### src/rtl/mas_rca_seq_add_ctrl.sv
// Sequential wide adder. It reuses one 32-bit ripple-carry adder over WORDS
// cycles, starting with the least significant word. The carry passes from one
// word to the next through a register.
// Optional feature macro: MAS_SEQ_ADD_SUB_EN adds the sub port (A - B mode).
module mas_rca_seq_add_ctrl #(
  parameter int unsigned WORDS = 4
) (
  input  logic                  clk,
  input  logic                  rst,
  input  logic                  in_valid,
  output logic                  in_ready,
  input  logic [32*WORDS-1:0]   in1,
  input  logic [32*WORDS-1:0]   in2,
  input  logic                  cin,
`ifdef MAS_SEQ_ADD_SUB_EN
  input  logic                  sub,
`endif
  output logic                  out_valid,
  input  logic                  out_ready,
  output logic [32*WORDS-1:0]   res,
  output logic                  cout,
  output logic                  busy
);

  localparam int unsigned W    = 32 * WORDS;
  localparam int unsigned IdxW = (WORDS > 1) ? $clog2(WORDS) : 1;
  localparam logic [IdxW-1:0] LastIdx = IdxW'(WORDS - 1);

  typedef enum logic [1:0] {StIdle, StRun, StDone} state_e;

  state_e          state;
  logic [IdxW-1:0] idx_q;
  logic            carry_q;
  logic [W-1:0]    a_q;
  logic [W-1:0]    b_q;

  logic [W-1:0]    b_load;
  logic            carry_load;
  logic [31:0]     add_a;
  logic [31:0]     add_b;
  logic [31:0]     add_sum;
  logic            add_cout;

  // Values loaded on accept. Subtraction is A + ~B + 1.
`ifdef MAS_SEQ_ADD_SUB_EN
  always_comb begin
    b_load     = sub ? ~in2 : in2;
    carry_load = sub ? 1'b1 : cin;
  end
`else
  always_comb begin
    b_load     = in2;
    carry_load = cin;
  end
`endif

  // Shared 32-bit ripple-carry adder working on the word selected by idx_q.
  always_comb begin
    logic c;
    add_a   = a_q[32*idx_q +: 32];
    add_b   = b_q[32*idx_q +: 32];
    add_sum = '0;
    c       = carry_q;
    for (int i = 0; i < 32; i++) begin
      add_sum[i] = add_a[i] ^ add_b[i] ^ c;
      c          = (add_a[i] & add_b[i]) | (c & (add_a[i] ^ add_b[i]));
    end
    add_cout = c;
  end

  // Control FSM. All outputs are registered.
  always_ff @(posedge clk or posedge rst) begin
    if (rst) begin
      state     <= StIdle;
      idx_q     <= '0;
      carry_q   <= 1'b0;
      a_q       <= '0;
      b_q       <= '0;
      res       <= '0;
      cout      <= 1'b0;
      out_valid <= 1'b0;
      in_ready  <= 1'b1;
      busy      <= 1'b0;
    end else begin
      unique case (state)
        StIdle: begin
          if (in_valid) begin
            a_q      <= in1;
            b_q      <= b_load;
            carry_q  <= carry_load;
            idx_q    <= '0;
            res      <= '0;
            cout     <= 1'b0;
            in_ready <= 1'b0;
            busy     <= 1'b1;
            state    <= StRun;
          end
        end
        StRun: begin
          res[32*idx_q +: 32] <= add_sum;
          carry_q             <= add_cout;
          idx_q               <= idx_q + 1'b1;
          if (idx_q == LastIdx) begin
            idx_q     <= '0;
            cout      <= add_cout;
            out_valid <= 1'b1;
            state     <= StDone;
          end
        end
        StDone: begin
          // in_valid is ignored here. A new accept can only happen from StIdle.
          if (out_ready) begin
            out_valid <= 1'b0;
            in_ready  <= 1'b1;
            busy      <= 1'b0;
            state     <= StIdle;
          end
        end
        default: state <= StIdle;
      endcase
    end
  end

endmodule

### config.mk
export PLATFORM = ihp-sg13g2
export DESIGN_NAME = mas_rca_seq_add_ctrl
export DESIGN_NICKNAME = d
export VERILOG_FILES = /design/src/rtl/mas_rca_seq_add_ctrl.sv
export SDC_FILE = /design/constraint.sdc
export NUM_CORES = 1
export LEC_CHECK = 0
export BUFFER_PORTS_ARGS = -buffer_cell sg13g2_buf_4
export CORE_MARGIN = 24
export CORE_UTILIZATION = 40
export CTS_BUF_LIST = sg13g2_buf_8
export CTS_CLUSTER_SIZE = 5
export DETAILED_ROUTE_END_ITERATION = 6
export HOLD_SLACK_MARGIN = 0.05
export PLACE_DENSITY = 0.74
export SLEW_MARGIN = 20
export SYNTH_ARGS = -nofsm -noshare
export SYNTH_HDL_FRONTEND = slang
export SYNTH_SLANG_ARGS = --single-unit
### constraint.sdc
create_clock -name clk -period 12.5 [get_ports clk]
set_input_delay 2.5 -clock clk [delete_from_list [all_inputs] [get_ports clk]]
set_output_delay 2.5 -clock clk [all_outputs]
set_load 0.02 [all_outputs]
# Word level (Yosys, flattened, before mapping)
# Index checks and enable logic that the tools add are counted.
# word_totals
input_bits	261
out_inout_bits	132
reg_bits	393
# op_classes
n_eq_ne	6
n_bitwise	160
shift	4
muxes	22
n_reduce_logical	10
n_addsub	2
# op_table
operator	count
$pmux W128 S2	1
$shiftx A128 B8 Y32	2
$bwmux W128	1
$mux W128	1
$shift A32 B34 Y128 const A	1
$shiftx A32 B34 Y128	1
$and A1 B1 Y1	64
$xor A1 B1 Y1	64
$neg A7 Y34	1
$or A1 B1 Y1	32
$reduce_and A3 Y1	4
$mux W2	5
$pmux W1 S2	5
$mux W1	7
$ne A2 B2 Y1 const B	3
$pmux W2 S3	1
$reduce_bool A2 Y1	3
$eq A2 B2 Y1 const B	2
$pmux W2 S2	1
$reduce_and A2 Y1	2
$add A2 B1 Y2 const B	1
$eq A2 B1 Y1 const B	1
$logic_not A2 Y1	1

# Depth between registers and ports, before layout
# Gate-level depths: netlist (run 1).
# depth
depth_word	68
mapped_depth	17
depth_no_buf	11

# Worst setup path after synthesis (run 1)
# No wires, ideal clock.
# synth_timing
path_type	input-to-reg
start	input port in_valid
end	register a_q[0]
setup_time_ns	0.122
stages	7
setup_slack_ns	8.970
arrival_ns	3.409
cell_sequence	nand2b_1 buf_1 nor2_1 buf_1 buf_1 buf_1 mux2_1
# synth_between
elab_chain_cells	1
# synth_rtl
element	line_no	text
start: declaration	10	input logic in_valid,
$reduce_and A2 Y1 (no source line)	n/a	
end signal: assignment	88	a_q <= in1;
end: declaration	34	logic [W-1:0] a_q;
# No other way between the ends.
# A chain may end at the register's enable or synchronous reset.

# Final worst setup path (run 1)
# layout_timing
start	input port in_valid
end	register a_q[38]
# The elaborated chain is that of the path after synthesis.

==> impl.org, run 1 <==
** Finish
- 0 antenna diodes ended up in the layout.
- Non-filler cells, final :: 2007
- Area added between synthesis and finish :: 24.5%
- Fraction of layout cells with a size suffix above 1 :: 24.6%
- The net count of the finished layout is 2268.

** Timing
- Hold is met by 287 ps.
- Final count of pins violating max slew :: 0
- Peak clock frequency supported by timing :: 223 MHz
- Worst slew pin tran :: 639 ps
- Period Utilization, post-route :: 35.9%
- Setup total negative slack on the finished layout was measured at 0 ps.
- In this run the tightest slew margin relative to its limit is 74.5%.
- Number of max-fanout violations in the final report :: 1
- Setup repair after global routing left no endpoint under its margin.
- On the final layout, the worst clock skew is 11.6 ps.
- Subtracting the final worst setup slack from the clock period gives 4480 ps.
- The final hold violation count came to 0.
- Count of endpoints failing setup in the final report :: 0

** Clock tree
- The clock net in this run drives a total of 393 sinks.
- CTS tree :: done
- After clock tree synthesis, the clock-pin slew on the worst setup and hold paths is 20 ps.
- Resize count post-CTS :: 0
- Root buffer selected by CTS :: sg13g2_buf_8
- TritonCTS buffer count :: 96
- Hold buffers post-CTS :: 0
- In this run the deepest clock path goes through 3 buffers.
- Buffers added to address setup during post-CTS repair amount to 0.
- The later pin in the worst-skew pair is clocked with a latency of 350 ps.
- CTS built an H-tree with a depth of 4.

** Worst hold path
- Min-Delay Startpoint :: res[30]
- The min-delay analysis places its worst path in the category register to register.

** Floorplan
- In this run the horizontal extent of the chip is 337 um.
- The die covers 113000 um^2.
- Placement Rows :: 75
- Tap insertion was completed with 0 tapcells.
- CORE AREA :: 81800 um^2
- For this configuration, the core starts out at a cell density of 40.7%.
- Top Ports :: 393
- In this run the vertical extent of the chip is 337 um.

** Yosys
- Synthesis produced 1458 cells.
- In this run, synthesis produced a sequential element count of 393.
- In this run, distinct cell masters in the synthesized netlist total 31.
- Post-Syn Area per Cell :: 22.9 um^2
- Sequential area share after synthesis :: 57.8%
- Netlist area before placement :: 33300 um^2
- For this run, the number of Yosys warnings is 1.
- Synthesized netlist net count :: 1719

** Worst setup path
- The worst setup path is captured at a register.
- The worst setup path is of the input port to register kind.
- The most numerous cell type found on the critical path is sg13g2_buf_1.
- Critical Path Start :: in_valid
- Required arrival time at the worst endpoint :: 12730 ps
- Reg-to-reg startpoint :: idx_q[0]
- CP Data Arrival Time :: 4710 ps
- The largest single stage delay on the critical path is 450 ps.
- The worst setup path is launched from an input port.
- Among all stages on the critical path, the largest delay is contributed by sg13g2_nor2_1.
- Along the worst path, the maximum fanout reaches 8.
- Walking the worst path, the cells encountered are buf_4 -> nand2b_1 -> nor2_1 -> buf_1 -> buf_1 -> buf_1 -> buf_1 -> buf_1 -> buf_1 -> mux2_1.
- Setup slack of the most critical reg-to-reg path :: 8530 ps

** Drt
- Length of the first detailed-routing pass in iterations :: 4
- Count of vias placed by the detailed router :: 12900
- Overall routed net length :: 78900 um
- Antenna viol nets, final :: 0
- Average wire per standard cell :: 39.3 um
- Using the TritonRoute via totals, the vias-per-cell ratio works out to 6.40.
- For this block, the initial DRC count from the detailed router was 582.
- For this run, design rule violations remaining after detail routing come to 0.

** Global routing
- Number of antenna violations at the first check in global routing :: 0
- Global-route usage over all layers :: 9.00%
- Entering global routing, the biggest net connects 17 pins.
- Summed over all layers, the global routing overflow is 0.
- The via count of the first global-routing pass came to 14300.
- The first global-routing pass estimated 114000 um of wire.

** Flow run
- Count of max-cap constraint violations :: 0

** Outcome
- The final reports fail on fanout limit.
- Status :: finished, violations left

** Placement
- Post-placement cell count :: 1909
- Summed over all nets, the half-perimeter wirelength after detailed placement is 65000 um.
- Port buffering added 392 buffers.
- Final weighted congestion in routability-driven placement :: 0.573
## per-layer routing
metal | global-route usage [%] | up-vias | part of all wire (%) | wire (um)
Metal1 | - | 6632 | - | -
Metal2 | 19.9 | 6092 | 48 | 38100
Metal3 | 16.4 | 126 | 51 | 40100
Metal4 | 0 | 0 | 0.90 | 708
Metal5 | 0 | - | 0 | 0
## stage by stage
step	setup WS [ps]	cell area (um^2)	utilization, %
2_1_floorplan	3180	33300	-
6_report	8020	41500	50.7
3_3_place_gp	7790	39200	47.9
4_1_cts	8080	41500	50.7
3_5_place_dp	7700	39200	47.9
5_1_grt	7920	41500	50.7
## synth_stat cells, drive strengths merged
| master | count | share of area (%) |
|---|---|---|
| or2 | 16 | 0.44 |
| nand2 | 143 | 3.1 |
| xnor2 | 50 | 2.2 |
| nor2 | 41 | 0.89 |
| or3 | 2 | 0.076 |
| dfrbpq | 393 | 58 |
| nand4 | 7 | 0.23 |
| a221oi | 11 | 0.48 |
| inv | 37 | 0.60 |
| xor2 | 14 | 0.61 |
| o21ai | 70 | 1.9 |
| buf | 119 | 3.3 |
| nand3 | 100 | 2.7 |
| nand2b | 8 | 0.22 |
| and3 | 18 | 0.69 |
| a21oi | 27 | 0.74 |
| nor2b | 7 | 0.19 |
| a21o | 25 | 0.95 |
| nor4 | 2 | 0.13 |
| nor3 | 6 | 0.19 |
| and2 | 18 | 0.49 |
| and4 | 1 | 0.044 |
| mux4 | 64 | 7.3 |
| mux2 | 256 | 14 |
| a22oi | 23 | 0.75 |
## flip-flops by register name, summed over array words and instances, names as in the netlist
signal and cells:
a_q 128, b_q 128, res 128, idx_q 2, state 2, busy 1, carry_q 1, cout 1
in_ready 1, out_valid 1
## layout make-up
cell class,count,area [um^2]
clock buffer,97,2290
clock inverter,1,7.26
fill,4303,40300
inverter,37,201
multi-input combinational,909,12800
sequential,393,19300
timing repair buffer,570,6980
## cells in the final DEF, fill, tap and decap left out, drive strengths merged
| master | count |
|---|---|
| xnor2 | 50 |
| and4 | 1 |
| a21oi | 27 |
| and3 | 18 |
| nand4 | 7 |
| inv | 38 |
| o21ai | 70 |
| or3 | 2 |
| nor2b | 7 |
| nor4 | 2 |
| a22oi | 23 |
| xor2 | 14 |
| nand3 | 100 |
| nand2 | 143 |
| mux4 | 64 |
| a221oi | 11 |
| nor3 | 6 |
| dfrbpq | 393 |
| buf | 667 |
| mux2 | 256 |
| nand2b | 8 |
| and2 | 18 |
| nor2 | 41 |
| a21o | 25 |
| or2 | 16 |
## kinds of logic (layout without fill, tap and decap cells)
logic type | after synthesis | after routing | synth area share [%]
simple gates | 369 | 369 | 9.42
mux | 320 | 320 | 21.3
flops | 393 | 393 | 57.8
xor+xnor | 64 | 64 | 2.79
buf+inv | 156 | 705 | 3.94
compound gates | 156 | 156 | 4.82
## worst paths after layout
kind / end / cells after the start
worst max-delay path: a_q[38] / 10
worst min-delay path: res[30] / 2
worst max register to register: res[23] / 13
worst min register to register: res[30] / 2
max in group asynchronous: res[39] / 10
min in group asynchronous: a_q[28] / 3
## critical path, delay by kind of cell
| kind | cells | cell delay (ps) |
|---|---|---|
| buffers and inverters | 7 | 1410 |
| AND/OR/NAND/NOR | 2 | 580 |
| multiplexers | 1 | 210 |
Power of run 1 is not shown: default switching activity piles up to over one toggle a cycle in this logic, so the estimate is an artifact.
==> inputs of run 2 (changes only) <==
--- a/config.mk
+++ b/config.mk
@@ -5,6 +5,7 @@
 export SDC_FILE = /design/constraint.sdc
 export NUM_CORES = 1
 export LEC_CHECK = 0
+export ABC_AREA = 1
 export BUFFER_PORTS_ARGS = -buffer_cell sg13g2_buf_4
 export CORE_MARGIN = 24
 export CORE_UTILIZATION = 40
@@ -12,7 +13,7 @@
 export CTS_CLUSTER_SIZE = 5
 export DETAILED_ROUTE_END_ITERATION = 6
 export HOLD_SLACK_MARGIN = 0.05
-export PLACE_DENSITY = 0.74
+export PLACE_DENSITY = 0.75
 export SLEW_MARGIN = 20
 export SYNTH_ARGS = -nofsm -noshare
 export SYNTH_HDL_FRONTEND = slang
==> constraint.sdc (replaced) <==
create_clock -name clk -period 4.15 [get_ports clk]
set_input_delay 0.83 -clock clk [delete_from_list [all_inputs] [get_ports clk]]
set_output_delay 0.83 -clock clk [all_outputs]
set_load 0.02 [all_outputs]
==> run 2 against run 1 <==
Compared with the run above:
- the run ends with fanout limit, setup timing unresolved
- final cell count increased by 9.8%
- clock skew increased by 2.1 ps
- non-clock buffer count increased by 80
- flip-flop and latch count unchanged
- critical path depth increased by 48
- sequential share of layout area increased by 0.93 points
- synthesized cell count increased by 6.4%
- global-route usage increased by 0.73 points
- highest routed layer is now Metal5
==> impl.org, run 2 <==
** Drt
- For this run, the detailed router's first-pass iteration total came to 5.
- In the detailed route, the total length drawn on Metal4 is 3170 um.
- The detailed router finished its first iteration with 946 violations.
- Wire length on Metal2 :: 42300 um
- Antenna viol nets, final :: 0
- Wire segments on Metal3 add up to 37000 um in the final route.
- After detailed routing, the average wire length per cell comes to 37.4 um.
- After detailed routing, the number of remaining DRC violations is 0.
- Vias per cell :: 6.30
- Overall routed net length :: 82500 um
- Across all layers, the routed design uses 13900 vias.

** Finish
- Relative to the synthesized area, the layout overhead comes to 29.1%.
- Summing all multi-input logic gate instances after layout gives 11000 um^2.
- Fraction of layout cells with a size suffix above 1 :: 26.2%
- Number of antenna diodes :: 0
- Largest registers :: a_q: 128 flops, b_q: 128 flops, res: 128 flops
- Post-route cell area :: 40700 um^2
- Layout net count :: 2465
- The top cell types in the final layout, fill and taps aside, are sg13g2_buf_4, sg13g2_dfrbpq_1, sg13g2_o21ai_1.
- After filler insertion, the fill cell instance count of the layout stands at 4099.
- In the final layout, flip-flops and latches occupy 19300 um^2.
- Most frequent standard cell in the layout excluding fill and tap cells :: sg13g2_buf_4

** Yosys
- After synthesis the netlist holds a flip-flop and latch count of 393.
- Synthesis produced a netlist with a net count of 1813.
- For this run, the register share of the synthesized area comes to 61.1%.
- Post-synthesis cell type count :: 25
- The cell area that synthesis handed to floorplanning was 31500 um^2.
- The largest total area in the synthesized netlist belongs to sg13g2_dfrbpq_1.
- The most used flip-flop cell after synthesis is sg13g2_dfrbpq_1.
- Yosys attributes the largest share of cell area to sg13g2_dfrbpq_1, sg13g2_mux2_1, sg13g2_o21ai_1.
- Portion of synthesized cell area occupied by the leading cell type :: 61.1%
- Most frequently used cell type in the post-synthesis netlist :: sg13g2_dfrbpq_1
- Ys Warns :: 1
- After synthesis, the most frequently instantiated cells are sg13g2_dfrbpq_1, sg13g2_o21ai_1, sg13g2_nand2_1.
- Post-Syn Area per Cell :: 20.3 um^2
- Instance count of the mapped netlist :: 1552

** Clock tree
- For this design, the sink count on the clock tree is 393.
- Clock slew at the register clock pins of the worst setup and hold paths :: 30 ps
- TritonCTS buffer count :: 96
- The later pin in the worst-skew pair is clocked with a latency of 350 ps.
- In this run, post-CTS hold repair placed 0 buffers.
- TritonCTS built the clock tree.
- The clock tree synthesis step divided the H-tree into 4 levels.
- Root buffer selected by CTS :: sg13g2_buf_8
- Max clock buf depth :: 3

** Floorplan
- The die covers 108000 um^2.
- During tapcell insertion the tool placed 0 well taps.
- From bottom edge to top edge, the die measures 329 um.
- The initial utilization of the core area, before any placement, comes to 40.7%.
- Row generation in the floorplan step produced 73 rows.
- Top Ports :: 393
- The floorplan step set the die width to 329 um.
- The region available for standard cell placement spans 77400 um^2.

** Worst setup path
- CP Data Arrival Time :: 4390 ps
- Setup slack of the most critical reg-to-reg path :: -40 ps
- Counting stages on the worst path, the most repeated cell is sg13g2_nand2_2.
- Path depth of the worst reg2reg path :: 58
- Startpoint Class :: register
- In this run the worst setup path terminates at res[81].
- The worst register-to-register path begins at idx_q[0].
- Critical R2R Capture :: res[81]
- Largest fanout on the critical path :: 8
- Required arrival time at the worst endpoint :: 4350 ps
- The largest individual stage delay along the critical path comes from the cell sg13g2_xnor2_1.
- Critical Path Start :: idx_q[0]
- The worst setup path is of the register to register kind.
- STA classifies the critical path endpoint as a register.
- Peak per-stage delay on the critical path :: 350 ps

** Timing
- For the pin with the worst max-slew slack, the measured transition is 440 ps.
- The worst path uses 101% of the clock period.
- Setup repair after global routing could not meet its margin everywhere.
- Number of max-fanout violations in the final report :: 1
- Post-layout worst setup margin :: -37.7 ps
- Final count of pins violating max slew :: 0
- Worst-case headroom to the max-slew limit :: 82.4%
- For the finished layout, the period the worst path requires is 4190 ps.
- Worst-case clock skew :: 13.7 ps
- Count of endpoints failing setup in the final report :: 4
- Setup Total Neg Slack :: -80.9 ps
- Peak clock frequency supported by timing :: 239 MHz
- The final hold violation count is 0.

** Outcome
- Failing checks :: fanout limit, setup timing
- Status :: finished, violations left

** Global routing
- For this run, the total global-route usage over all layers was measured as 9.73%.
- Global routing finished with a remaining overflow of 0.
- The first global-routing pass estimated 117000 um of wire.
- The number of antenna violations at the first check in global routing came to 0.
- Vias in the first global route :: 14500
- Entering global routing, the biggest net connects 17 pins.

** Placement
- Final weighted congestion in routability-driven placement :: 0.575
- The count of buffers added on input and output ports is 392.
- Area post-placement :: 38000 um^2
- DPL Wire Length :: 66800 um

** Worst hold path
- Classification of the worst-slack hold path :: register to register

** Flow run
- The tool flagged a number of max-cap violations equal to 0.
## run 2: worst min-delay path by stage
| stage | from | to | slack (ps) | depth (start not counted) |
|---|---|---|---|---|
| 6_report | res[36] | res[36] | 290 | 2 |
| 5_1_grt | res[117] | res[117] | 300 | 2 |
| 4_1_cts | res[40] | res[40] | 290 | 2 |
| 3_5_place_dp | res[97] | res[97] | 290 | 2 |
| 3_3_place_gp | res[51] | res[51] | 280 | 2 |
| 2_1_floorplan | a_q[96] | a_q[96] | 280 | 2 |
## run 2: final cells by class
class | count | share of cell area, %
Clock buffer | 97 | 5.62
Sequential cell | 393 | 47.3
Multi-Input combinational cell | 978 | 27.0
Timing Repair Buffer | 650 | 18.8
Clock inverter | 1 | 0.0178
Inverter | 85 | 1.18
## run 2: timing repair
item / CTS / global route
pin swaps: 2 / 14
setup buffers: 6 / 41
gates resized for setup: 5 / 7
setup endpoints to repair: 10 / 18
## run 2: cells by family after synthesis
kind of cell,Yosys count,synth area share (%)
AOI/OAI and AO/OA,382,12.0
buffers and inverters,181,4.03
and+or+nand+nor,342,8.92
muxes,191,11.0
DFF,393,61.1
xor gates and xnor gates,63,2.90
## run 2: metal layers
metal   global-route usage (%)  vias up  part of all wire, %
Metal2                    23.5     6576                   51
Metal5                       0        -                0.068
Metal4                   0.395       11                  3.8
Metal1                       -     6945                    -
Metal3                    15.8      344                   45
## run 2: worst max-delay path, delay by kind of cell (launching register included)
family,cells,cell delay (ps)
simple gates,35,1810
buf+inv,20,1430
flops,1,240
xor+xnor,2,500
compound gates,1,130
## run 2: stage by stage
| step | utilization, % | hold slack [ps] | setup WS (ps) | instances |
|---|---|---|---|---|
| 5_1_grt | 52.6 | 304 | -372 | 2204 |
| 3_5_place_dp | 49.1 | 285 | -92.3 | 2059 |
| 2_1_floorplan | - | 279 | 355 | 1552 |
| 3_3_place_gp | 49.1 | 281 | 4.67 | 2059 |
| 6_report | 52.6 | 293 | -37.7 | 2204 |
| 4_1_cts | 52.2 | 293 | 9.57 | 2163 |
Power of run 2 is left out for the same reason.
==> inputs of run 3 (changes only) <==
--- a/config.mk
+++ b/config.mk
@@ -14,6 +14,7 @@
 export DETAILED_ROUTE_END_ITERATION = 6
 export HOLD_SLACK_MARGIN = 0.05
 export PLACE_DENSITY = 0.75
+export SETUP_SLACK_MARGIN = 0.02
 export SLEW_MARGIN = 20
 export SYNTH_ARGS = -nofsm -noshare
 export SYNTH_HDL_FRONTEND = slang
==> run 3 against run 2 <==
Compared with the run above:
- the flow still finishes with violations (fanout limit, setup timing)
- first-iteration DRC count decreased by 3.4%
- worst setup slack got worse by 59 ps
- die area unchanged
- count of clock-buffer cells in the layout unchanged
- critical path type unchanged
- highest routed layer unchanged
==> impl.org, run 3 (synthesis results as in run 2) <==
** Finish
- Most frequent standard cell in the layout excluding fill and tap cells :: sg13g2_buf_4
- Post-route cell area :: 40900 um^2
- The post-route netlist has 26.2% of its cells at a drive strength greater than 1.
- Core Util, Final :: 52.9%
- The repair_antennas step left the layout with diodes totalling 0.
- Largest registers :: a_q: 128 flops, b_q: 128 flops, res: 128 flops
- Most frequent cells in the layout :: sg13g2_buf_4, sg13g2_dfrbpq_1, sg13g2_buf_1
- Relative to the synthesized area, the layout overhead comes to 29.9%.
- Layout net count :: 2494

** Clock tree
- CTS tree :: done
- After clock tree synthesis, the clock-pin slew on the worst setup and hold paths is 30 ps.
- Insertion delay to the later sink of the worst-skew pair :: 350 ps
- TritonCTS buffer count :: 96
- Max H-tree Level :: 4
- The clock passes through at most 3 buffers.
- Clock tree synthesis found a total of 393 sinks.
- CTS placed an instance of sg13g2_buf_8 at the clock tree root.
- For this design, the CTS-stage hold fixing added 0 buffers.

** Floorplan
- Row generation in the floorplan step produced 73 rows.
- In this run the vertical extent of the chip is 329 um.
- The core region is 77400 um^2.
- Top Ports :: 393
- The die covers 108000 um^2.
- Starting utilization of the core area :: 40.7%
- The die is 329 um wide.
- Tap insertion was completed with 0 tapcells.

** Global routing
- Number of antenna violations at the first check in global routing :: 0
- Global-route usage over all layers :: 9.78%
- Remaining Overflow, GRT :: 0
- The via count of the first global-routing pass is 14600.
- Entering global routing, the biggest net connects 17 pins.
- The first global-routing pass estimated 118000 um of wire.

** Worst setup path
- Startpoint Class :: register
- The setup path with the least slack is of type register to register.
- Endpoint type of the worst setup path :: register
- Data arrives at the worst endpoint at 4450 ps.
- Required arrival time at the worst endpoint :: 4350 ps
- Most frequent cell on the critical path :: sg13g2_buf_1
- Peak per-stage delay on the critical path :: 220 ps
- Worst path slowest cell :: sg13g2_dfrbpq_2
- Reg-to-reg startpoint :: idx_q[0]
- Largest fanout on the critical path :: 8
- Critical Path Start :: idx_q[0]

** Timing
- Final Hold Fails :: 0
- After layout, the worst path uses 102% of the clock period.
- Once routing completed, OpenROAD measured the worst setup slack at -96.8 ps.
- Worst-case headroom to the max-slew limit :: 82.9%
- In the final timing run, aggregate negative setup slack is -344 ps.
- Peak clock frequency supported by timing :: 235 MHz
- Setup repair after global routing missed its margin :: yes
- For the final database, setup skew stands at 13.6 ps.
- Count of endpoints failing setup in the final report :: 6
- At the pin with the least slew margin, the transition time is 429 ps.
- The worst path in the final design needs a cycle of 4250 ps, including I/O delays and setup.
- Final count of pins violating max slew :: 0
- Number of max-fanout violations in the final report :: 1

** Placement
- Routability-driven placement finished with a final weighted congestion of 0.575.
- Buffers placed on the I/O ports in this run total 392.
- DPL Wire Length :: 66800 um
- After detailed placement, the total cell area comes to 38000 um^2.

** Drt
- Using the TritonRoute via totals, the vias-per-cell ratio works out to 6.26.
- Length of the first detailed-routing pass in iterations :: 5
- Antenna viol nets, final :: 0
- Dividing the detail-routed wire length by the instance count gives 37.2 um.
- Post-route DRC violation count :: 0
- Overall routed net length :: 83000 um
- Number of violations reported at the end of detailed-routing iteration 0 :: 914
- For this block, the via count after detailed routing is 14000.

** Outcome
- Failing checks :: fanout limit, setup timing
- Status :: finished, violations left

** Flow run
- Count of max-cap constraint violations :: 0

** Worst hold path
- The tightest min-delay check is of the register to register type.
- In this run the most critical hold path is launched from res[21].
## run 3: changes by cell type in the layout (fill, tap and decap cells not counted), sizes merged
cell,delta
buf,+29
## run 3: final cells by class
type	instances	area, um^2
fillers	4077	36400
flip-flops and latches	393	19300
multi-input cells	978	11000
repair buffers	679	7920
clock buffers	97	2290
inverters	85	481
clock inverters	1	7.26
## run 3: path summary, 6_finish.rpt
kind | end | slack (ps) | cells after the start
worst max-delay path | res[81] | -100 | 49
worst min-delay path | res[21] | 290 | 2
worst max register to register | res[81] | -100 | 49
min in group asynchronous | a_q[21] | 910 | 3
max in group asynchronous | a_q[104] | 2270 | 7
worst min register to register | res[21] | 290 | 2
## run 3: metal layers
metal   vias to the layer above  GRT usage [%]  wire (um)
Metal5                        -              0         78
Metal4                       11          0.395       3290
Metal3                      361           15.8      36900
Metal2                     6610           23.7      42700
Metal1                     7002              -          -
## run 3: metrics by stage
stage | hold WS (ps) | cells | setup WS [ps]
floorplan | 279 | 1552 | 355
global placement | 281 | 2059 | 4.67
detailed placement | 285 | 2059 | -92.3
CTS | 293 | 2193 | 28.3
global route | 304 | 2233 | -401
finish | 292 | 2233 | -96.8
## run 3: what timing repair did
action / CTS / global route
resized for setup: 5 / 11
gates cloned: 0 / 0
pin swaps: 2 / 20
setup endpoints to repair: 10 / 26
setup buffers: 36 / 48
## run 3: critical path, delay by kind of cell (launching register included)
kind	cells	cell delay, ps
compound gates	4	430
buf+inv	31	2550
simple gates	12	570
xor+xnor	2	300
flops	1	220
Power of run 3 is left out for the same reason.
